File: src/rtl/keypad_scan.sv
// 4x4 matrix keypad scanner: active-low row drive, synchronized column sense,
// tick-based press/release debounce and a one-deep ready/ack key code register.
module keypad_scan #(
    parameter logic [23:0] SCAN_DIV = 24'd11999,
    parameter logic [3:0]  DEB_CNT  = 4'd8
) (
    input  logic       clk,
    input  logic       nRst,
    output logic [3:0] row,
    input  logic [3:0] col,
    input  logic       keyAck,
    output logic [3:0] keyCode,
    output logic       keyReady,
    output logic       keyOverrun,
    output logic       keyDown
);

    typedef enum logic [1:0] {
        SCAN    = 2'd0,
        CONFIRM = 2'd1,
        PRESSED = 2'd2
    } state_t;

    state_t      state;
    logic [3:0]  col_meta;
    logic [3:0]  col_s;
    logic [23:0] presc;
    logic        tick;
    logic [1:0]  row_idx;
    logic [1:0]  row_next;
    logic [1:0]  col_idx;
    logic        any_low;
    logic [3:0]  cand;
    logic        cand_low;
    logic [3:0]  deb_cnt;
    logic [3:0]  deb_next;
    logic [3:0]  rel_cnt;
    logic [3:0]  rel_next;
    logic        deliver;
    logic [3:0]  deliver_code;
    logic        ack;

    // NOTE: the synchronizer resets to all-released so reset never looks like a press.
    always_ff @(posedge clk or negedge nRst) begin
        if (!nRst) begin
            col_meta <= 4'hF;
            col_s    <= 4'hF;
        end else begin
            col_meta <= col;
            col_s    <= col_meta;
        end
    end

    always_ff @(posedge clk or negedge nRst) begin
        if (!nRst) begin
            presc <= 24'd0;
        end else if (presc == SCAN_DIV) begin
            presc <= 24'd0;
        end else begin
            presc <= presc + 24'd1;
        end
    end

    // NOTE: every always_comb output gets a default first so no latch is inferred.
    always_comb begin
        tick         = (presc == SCAN_DIV);
        any_low      = (col_s != 4'hF);
        row_next     = row_idx + 2'd1;
        deb_next     = deb_cnt + 4'd1;
        rel_next     = rel_cnt + 4'd1;
        cand_low     = ~col_s[cand[1:0]];
        ack          = keyAck & keyReady;
        deliver      = 1'b0;
        deliver_code = cand;

        // Lowest-numbered pressed column wins within a row.
        casez (col_s)
            4'b???0: col_idx = 2'd0;
            4'b??01: col_idx = 2'd1;
            4'b?011: col_idx = 2'd2;
            default: col_idx = 2'd3;
        endcase

        if (tick) begin
            if (state == SCAN && any_low && DEB_CNT == 4'd1) begin
                deliver      = 1'b1;
                deliver_code = {row_idx, col_idx};
            end else if (state == CONFIRM && cand_low && deb_next == DEB_CNT) begin
                deliver      = 1'b1;
            end
        end
    end

    // Scan / debounce FSM; the row drive is frozen outside SCAN.
    always_ff @(posedge clk or negedge nRst) begin
        if (!nRst) begin
            state   <= SCAN;
            row_idx <= 2'd0;
            row     <= 4'b1110;
            cand    <= 4'h0;
            deb_cnt <= 4'd0;
            rel_cnt <= 4'd0;
            keyDown <= 1'b0;
        end else if (tick) begin
            unique case (state)
                SCAN: begin
                    if (!any_low) begin
                        row_idx <= row_next;
                        row     <= ~(4'b0001 << row_next);
                    end else begin
                        cand    <= {row_idx, col_idx};
                        deb_cnt <= 4'd1;
                        if (DEB_CNT == 4'd1) begin
                            state   <= PRESSED;
                            rel_cnt <= 4'd0;
                            keyDown <= 1'b1;
                        end else begin
                            state <= CONFIRM;
                        end
                    end
                end
                CONFIRM: begin
                    if (cand_low) begin
                        deb_cnt <= deb_next;
                        if (deb_next == DEB_CNT) begin
                            state   <= PRESSED;
                            rel_cnt <= 4'd0;
                            keyDown <= 1'b1;
                        end
                    end else begin
                        state   <= SCAN;
                        row_idx <= row_next;
                        row     <= ~(4'b0001 << row_next);
                    end
                end
                PRESSED: begin
                    if (cand_low) begin
                        rel_cnt <= 4'd0;
                    end else if (rel_next == DEB_CNT) begin
                        state   <= SCAN;
                        rel_cnt <= 4'd0;
                        keyDown <= 1'b0;
                        row_idx <= row_next;
                        row     <= ~(4'b0001 << row_next);
                    end else begin
                        rel_cnt <= rel_next;
                    end
                end
                default: begin
                    state <= SCAN;
                end
            endcase
        end
    end

    // An ack on the delivery edge frees the slot, so the new code is taken without overrun.
    always_ff @(posedge clk or negedge nRst) begin
        if (!nRst) begin
            keyCode    <= 4'h0;
            keyReady   <= 1'b0;
            keyOverrun <= 1'b0;
        end else if (deliver) begin
            if (!keyReady || keyAck) begin
                keyCode    <= deliver_code;
                keyReady   <= 1'b1;
                keyOverrun <= 1'b0;
            end else begin
                keyOverrun <= 1'b1;
            end
        end else if (ack) begin
            keyReady   <= 1'b0;
            keyOverrun <= 1'b0;
        end
    end

    a_row_one_low: assert property (@(posedge clk) disable iff (!nRst) $onehot(~row));
    a_overrun_ready: assert property (@(posedge clk) disable iff (!nRst) keyOverrun |-> keyReady);

endmodule

File: config.mk
export PLATFORM = asap7
export DESIGN_NAME = keypad_scan
export DESIGN_NICKNAME = d
export VERILOG_FILES = /design/src/rtl/keypad_scan.sv
export SDC_FILE = /design/constraint.sdc
export NUM_CORES = 1
export LEC_CHECK = 0
export BUFFER_PORTS_ARGS = -buffer_cell BUFx4_ASAP7_75t_R
export CAP_MARGIN = 20
export CORE_ASPECT_RATIO = 0.5
export CORE_UTILIZATION = 50
export CORNER = TC
export DETAILED_ROUTE_END_ITERATION = 6
export PLACE_DENSITY = 0.78
export SLEW_MARGIN = 20
export SYNTH_ARGS = -nofsm -noshare
export SYNTH_HDL_FRONTEND = slang
export SYNTH_SLANG_ARGS = --single-unit
File: constraint.sdc
# times in ps, capacitances in fF
create_clock -name clk -period 480 [get_ports clk]
set_input_delay 48 -clock clk [delete_from_list [all_inputs] [get_ports clk]]
set_output_delay 48 -clock clk [all_outputs]
set_load 10 [all_outputs]
* Word-level counts from Yosys, hierarchy flattened *
Cells that the tools add are included.

operators by class
  add/sub/neg operators = 4
  $lt $le $gt $ge = 1
  equal/unequal tests = 17
  shift-type cells = 1
  muxes and demuxes = 40
  bitwise operators = 4
  reduce and logical (&&, ||, !) cells = 17

operators with widths
  operator                                                                 number
  4-bit 2-to-1 mux                                                         10
  24-bit by 1-bit adder with 24-bit output, second input constant          1
  24-bit by 14-bit == test with 1-bit output, second input constant        1
  24-bit 2-to-1 mux                                                        1
  2-bit 2-to-1 mux                                                         9
  2-bit case mux with 3 select lines                                       3
  4-bit case mux with 2 select lines                                       2
  1-bit 2-to-1 mux                                                         12
  2-bit inequality test, second input constant                             6
  4-bit case mux with 3 select lines                                       1
  6-bit AND reduction                                                      2
  4-bit by 1-bit adder with 4-bit output, second input constant            2
  4-bit == test, second input constant                                     2
  4-bit AND reduction                                                      2
  2-bit nonzero test                                                       3
  5-bit AND reduction                                                      1
  2-bit by 1-bit == test with 1-bit output, second input constant          2
  2-bit by 1-bit inequality test with 1-bit output, second input constant  2
  4-bit inequality test, second input constant                             1
  4-bit NOT                                                                1
  2-bit AND reduction                                                      2
  1-bit by 2-bit << shifter with 4-bit output, first input constant        1
  3-bit by 2-bit == test with 1-bit output, second input constant          1
  2-bit by 3-bit < comparator with 1-bit output, second input constant     1
  13 further kinds                                                         15

word-level totals
  flip-flop bits (word level) = 59
  bits of input ports = 7
  output and inout bits = 11
  logic and storage cells = 97

* Logic depth before layout (Yosys ltp) *
Gate-level depths: netlist (run 1).

  word-level depth = 9
  gate-level depth with buffers = 8
  mapped depth without buffers = 6

* Least setup slack after synthesis (run 1) *
Ideal clock, no wire load.

  kind = register to register
  start point = register presc[0]
  end point = register presc[23]
  setup time = 18.9 ps
  data arrival time = 322.0 ps
  data required time = 461.1 ps
  setup slack = 139.1 ps
  cell stages (with the launch flop) = 7
  path buffers = 0
  period minus slack after synthesis = 340.9 ps
  path through = DFFASRHQNx1 OR5x1 OR3x1 OR4x1 OR2x2 OR3x1 XOR2x2

between the ends
  longest elaborated chain between the ends = 2
  elaborated cells on any way between the ends = 3
  those cells by class = add/sub: 1; eq/ne: 1; mux: 1

ends and longest elaborated chain
  what                                                                                                    line    source
  start, declared                                                                                         27      logic [23:0] presc;
  start signal, assigned                                                                                  60      presc <= presc + 24'd1;
  24-bit by 1-bit adder with 24-bit output or 24-bit by 14-bit == test with 1-bit output (tied branches)  60, 57
  24-bit 2-to-1 mux (*)                                                                                   57      end else if (presc == SCAN_DIV) begin

Mark *: on every way between the ends. The rest lies on a longest branch, timed or not.
A chain may end at the register's enable or synchronous reset.

* Final worst setup path (run 1) *
  start point = register presc[16]
  end point = register keyCode[2]

between the ends
  longest elaborated chain between the ends = 3

ends and longest elaborated chain
  what                                        line  source
  24-bit by 14-bit == test with 1-bit output  66    tick = (presc == SCAN_DIV);
  1-bit 2-to-1 mux                            84    if (tick) begin
  2-bit AND reduction (no source line)        n/a
  end signal, assigned                        164   keyCode <= deliver_code;
  end, declared                               12    output logic [3:0] keyCode,

Every way passes these cells.

==> results of run 1 <==
-- per-layer routing --
metal	vias to the layer above	routed length [µm]
M2	1578	264
M3	140	323
M5	0	20
M7	-	0
M1	1033	-
M6	0	0
M4	20	51
-- cell families (layout without fill, tap and decap cells) --
group | Yosys count | count (layout) | synth area share (%)
compound gates | 63 | 63 | 16.67
xor+xnor | 18 | 18 | 6.751
buf+inv | 37 | 70 | 4.160
flops | 59 | 59 | 52.30
other cells | 1 | 59 | 0.1023
simple gates | 92 | 92 | 20.01
-- stage by stage --
stage          std cells  power, µW
5_1_grt              407      226.5
3_5_place_dp         387      102.6
3_3_place_gp         387      102.4
2_1_floorplan        328      97.97
4_1_cts              407      221.4
6_report             407      220.6
-- sequential cells by signal, summed over array words and instances (netlist names) --
register and count:
presc 24, rel_cnt 4, col_s 4, keyDown 1, col_meta 4, keyOverrun 1, row 4, state 2
cand 4, keyReady 1, row_idx 2, deb_cnt 4, keyCode 4
-- what timing repair did --
item / 4_1_cts / 5_1_grt
setup endpoints to repair: 0 / 0
endpoints found under the hold margin: 4 / 0
hold buffers: 4 / 0
-- path summary, 6_finish.rpt --
kind / cells past startpoint / startpoint / slack [ps] / endpoint
worst min register to register: 1 / col_meta[3]$_DFF_PN1_ / 44 / col_s[3]$_DFF_PN1_
worst max register to register: 6 / presc[16]$_DFF_PN0_ / 113 / keyCode[2]$_DFFE_PN0P_
worst max-delay path: 6 / presc[16]$_DFF_PN0_ / 113 / keyCode[2]$_DFFE_PN0P_
min in group clk: 2 / col[1] / 12 / col_meta[1]$_DFF_PN1_
worst min-delay path: 1 / nRst / 11 / presc[14]$_DFF_PN0_
max in group asynchronous: 1 / nRst / 391 / col_meta[2]$_DFF_PN1_
-- placed cells by master (no fill, tap or decap), types with 3 or more instances in the layout --
master / synthesis / final
OR3x1: 10 / 10
XNOR2x2: 7 / 7
AO21x1: 12 / 12
NOR2x1: 14 / 14
OR4x1: 9 / 9
INVx1: 32 / 32
AND2x2: 11 / 11
OA211x2: 3 / 3
DFFASRHQNx1: 59 / 59
OA21x2: 15 / 15
AND4x1: 8 / 8
AND3x1: 13 / 13
AOI211x1: 3 / 3
AOI21x1: 14 / 14
BUFx2: 4 / 7
XOR2x2: 11 / 11
TIEHIx1: 1 / 59
BUFx4: 0 / 26
OAI21x1: 13 / 13
NAND2x1: 14 / 14
OR2x2: 7 / 7
-- report_power, final --
part,total (µW),internal (µW),switching [µW]
clock network,120,70.7,49.2
registers,90.1,89.4,0.713
logic,10.6,2.66,7.90
-- cell type report --
type	instances	share of cell area (%)
sequential	59	44.49
multi-input combinational	173	36.95
tie	59	5.133
timing repair buffer	22	4.205
clock buffer	16	3.770
inverter	32	2.784
tap	46	2.668
-- worst max-delay path: stages, from the launching register on --
cell and delay [ps]:
DFFASRHQNx1 79, AND4x1 36, AND5x1 42, AND4x1 89, NAND2x1 47, OA21x2 38
AOI21x1 13
==> metrics.cfg, run 1 <==
[route]
viasPerCell = 6.808
drt_iter0_drc = 34
vias = 2771
drc_errors = 0
wl_per_cell_um = 1.622
routed_wl_um = 660
ant_nets = 0
drt_pass1_iterations = 2

[placed_design]
dpl-instance-area_um2 = 48.08
dp_hpwl_um = 479.4
gp_congestion = 0.5449
place_ws_ps = 111.4
portBuffers = 17

[global_route]
grt_pass1_wl_um = 1106
grt_max_degree = 60
gr-total-overflow = 0
gr-max-usage-layer = M2
grtUsagem2_pct = 14.91
m4_usage_pct = 2.810
track_usage_pct = 6.759
m3_usage_pct = 13.18
grt_pass1_vias = 2491

[sta]
worstMarginPinSlew_ps = 151.7
period_needed_ps = 367.5
finalSetupViolations = 0
maxSlewViolCount = 0
max_freq_mhz = 2721
slew_headroom_pct = 52.59
hold_violations = 0
fin_ws_ps = 112.5
timing.hold.ws_ps = 10.69
fin_crit_sh_pct = 76.56
finalSetupTns_ps = 0
finClkSkew_ps = 4.230
rsz0062_at_grt = false

[clock_network]
cts_sinks = 59
cts.repair.resized = 0
cts_root_buffer = BUFx4
htreeDepth = 3
cts_tree = done
postCtsSetupRepairBufs = 0
clk_path_buf_depth = 2
numCtsBuffers = 9
insertion_delay_ps = 61
clkTransAtPathRegs_ps = 18

[logic_synthesis]
synthFlopType = DFFASRHQNx1
syn_area_um2 = 42.76
synth_cells = 270
yosysMostFrequentCell = DFFASRHQNx1
ys_types = 27
async_reset_ff_share_pct = 100.0
synth.top_cells.by_count = 59 x DFFASRHQNx1, 32 x INVx1, 15 x OA21x2
ys_seq_area_share_pct = 52.30
synth_top_cell_by_area = DFFASRHQNx1
synth_seq_cells = 59
synth_top_area_share_pct = 52.30
synthTopCellsByArea = DFFASRHQNx1 52%, XOR2x2 4.1%, AOI21x1 3.8%
avgSynthCellArea_um2 = 0.1584
yosys_warnings = 1

[worst_setup_path]
crit_fanout = 16
crit_arrival_ps = 410
critPathRequiredTime_ps = 522
cp-end-kind = register
critPathKind = reg2reg
cp-start-kind = register

[final_layout]
ff_latch_area_um2 = 22.37
diodes = 0
final_area_um2 = 50.27
final_core_utilization_pct = 62.20
area_delta_synth_final_pct = 17.56
drive_above_1_share_pct = 26.04
multi_input_area_um2 = 18.57
layout.nets = 363
nFillCells = 400

[power]
power_density_mw_per_mm2 = 4388
p_leak_uw = 0.03904
ir_worst_vdd_mv = 1.999

[flow_run]
cap_violations = 0

[die]
dieHeight_um = 8.539
die-area_um2 = 128.8
die_x_um = 15.08
start_util_pct = 52.91
fp.coreArea_um2 = 80.82
fp-row-count = 23
io_pins = 18

[min_path]
hp-class = in2async

[run_status]
status = complete, no violations

Power figures use the tool's default switching activity.
==> run 2, diff against run 1 <==
Settings changed: ABC_AREA set to 1.
Clock period 480 ps to 370 ps, I/O delays scaled along.
==> metrics.cfg, run 2 <==
[worst_setup_path]
critPathKind = reg2reg
crit_buf_inv = 0
crit_arrival_ps = 367
crit_fanout = 7
slowest_delay_ps = 69
critPathRequiredTime_ps = 415
worstReg2RegEnd = keyCode[1]$_DFFE_PN0P_
slowest_stage = DFFASRHQNx1
cp-end-kind = register
crit_path_start = presc[0]$_DFF_PN0_
ff2ff_setup_slack_ps = 48
reg2reg_from = presc[0]$_DFF_PN0_
reg2regPathDepth = 7
cp-start-kind = register
cp_cell_sequence = NOR2x1 -> NAND2x2 -> NOR3x1 -> NAND2x1 -> NOR2x1 -> AO21x1 -> NAND2x1
crit_family = simple AND/OR/NAND/NOR gates

[die]
fp-row-count = 26
fp.coreArea_um2 = 99.70
dieHeight_um = 9.116
die_x_um = 16.23
start_util_pct = 50.79
die-area_um2 = 148.0
io_pins = 18

[run_status]
status = complete, but fails checks
failed_checks = hold timing

[sta]
fin_ws_ps = 48.27
rsz0062_at_grt = false
worstMarginPinSlew_ps = 162.7
finClkSkew_ps = 3.695
finalSetupViolations = 0
timing.hold.ws_ps = -3.295
maxSlewViolCount = 0
max_freq_mhz = 3108
slew_headroom_pct = 49.15
period_needed_ps = 321.7
fin_crit_sh_pct = 86.95
hold_violations = 6
finalSetupTns_ps = 0

[clock_network]
cts_tree = done
cts_root_buffer = BUFx4
cts_sinks = 59
numCtsBuffers = 9
insertion_delay_ps = 62
hold_buffers = 8
cts.repair.resized = 0
htreeDepth = 3
clkTransAtPathRegs_ps = 21
postCtsSetupRepairBufs = 0
clk_path_buf_depth = 2

[global_route]
grt_pass1_vias = 2877
grt_pass1_wl_um = 1284
grt_max_degree = 60
gr-total-overflow = 0
track_usage_pct = 6.895

[logic_synthesis]
synth_cells = 363
synth_seq_cells = 59
synthTopCellsByArea = DFFASRHQNx1 44%, NAND2x1 9.5%, NOR2x1 9.0%
avgSynthCellArea_um2 = 0.1395
synth_top_cell_by_area = DFFASRHQNx1
syn_area_um2 = 50.64
ys_types = 27
yosysMostFrequentCell = DFFASRHQNx1
synth_top_area_share_pct = 44.17
yosys_warnings = 1
synthFlopType = DFFASRHQNx1
synth.top_cells.by_count = 59 x DFFASRHQNx1, 55 x NAND2x1, 52 x INVx1, 52 x NOR2x1, 20 x AND3x1
async_reset_ff_share_pct = 100.0
ys_seq_area_share_pct = 44.17

[final_layout]
area_delta_synth_final_pct = 15.72
top_register = presc
nFillCells = 522
diodes = 0
largest_reg_flops = 24
layout.nets = 463
drive_above_1_share_pct = 20.17
final_core_utilization_pct = 58.77
ff_latch_area_um2 = 22.37
multi_input_area_um2 = 25.21
mostFrequentLayoutCells = 59 x DFFASRHQNx1, 59 x TIEHIx1, 55 x NAND2x1

[route]
drc_errors = 0
ant_nets = 0
viasPerCell = 6.162
wl_per_cell_um = 1.497
routed_wl_um = 768
vias = 3161
drt_iter0_drc = 56
drt_pass1_iterations = 2

[power]
power_density_mw_per_mm2 = 4742
p_leak_uw = 0.04452
ir_worst_vdd_mv = 1.580

[flow_run]
cap_violations = 0

[placed_design]
place_ws_ps = 49.33
dp_hpwl_um = 581.4
portBuffers = 17
gp_congestion = 0.5612

[min_path]
hp-class = in2async

## run 2: changes by cell type in the layout (fill, tap and decap cells not counted), moves of 7 or more
| cell | delta |
|---|---|
| INVx1 | +20 |
| AOI21x1 | -7 |
| AND4x1 | -7 |
| NOR2x1 | +38 |
| OR2x2 | -7 |
| OR3x1 | -8 |
| OA21x2 | -9 |
| AND3x1 | +7 |
| AO21x1 | +7 |
| NAND3x1 | +19 |
| NAND2x1 | +41 |
## run 2: how the worst max path moves through the flow
stage,to,depth (start not counted)
2_1_floorplan,row[0]$_DFFE_PN0P_,9
3_3_place_gp,deb_cnt[2]$_DFFE_PN0P_,8
3_5_place_dp,deb_cnt[2]$_DFFE_PN0P_,8
4_1_cts,deb_cnt[2]$_DFFE_PN0P_,8
5_1_grt,keyCode[2]$_DFFE_PN0P_,7
6_report,keyCode[1]$_DFFE_PN0P_,7
## run 2: stage by stage
stage / std cells / total power, µW / instance area, µm²
floorplan: 421 / 128.1 / 53.17
global placement: 489 / 133.9 / 56.29
detailed placement: 489 / 134.1 / 56.29
CTS: 513 / 279.5 / 58.60
global route: 513 / 287.6 / 58.60
finish: 513 / 277.9 / 58.60
## run 2: where the power goes
part	switching [µW]	total (µW)	internal (µW)
Combinational	11.4	15.4	3.92
Sequential	0.990	117	116
Clock	75.7	146	70.1
Total	88.1	278	190
## run 2: per-layer routing
metal | track usage [%] | vias to the layer above | share of wire, % | wire length, µm
M6 | 0 | 0 | 0 | 0
M2 | 15.85 | 1738 | 40 | 310
M5 | 2.536 | 0 | 3.9 | 30
M4 | 2.092 | 30 | 6.5 | 50
M3 | 13.26 | 136 | 49 | 377
M7 | 0 | - | 0 | 0
M1 | - | 1257 | - | -
## run 2: final cells by class
type / instances / share of cell area [%]
Timing Repair Buffer: 28 / 4.404
Clock buffer: 11 / 2.214
Sequential cell: 59 / 38.17
Multi-Input combinational cell: 242 / 43.02
Clock inverter: 5 / 0.7216
Inverter: 57 / 4.479
Tap cell: 52 / 2.588
Tie cell: 59 / 4.404
## run 2: cells by family (layout without fill, tap and decap cells)
| kind of cell | count (synthesis) | in the layout | share of synthesized area, % |
|---|---|---|---|
| buf+inv | 61 | 101 | 5.960 |
| flops | 59 | 59 | 44.17 |
| xor+xnor | 19 | 19 | 6.047 |
| compound gates | 47 | 47 | 9.559 |
| simple gates | 176 | 176 | 34.18 |
| other cells | 1 | 59 | 0.08638 |
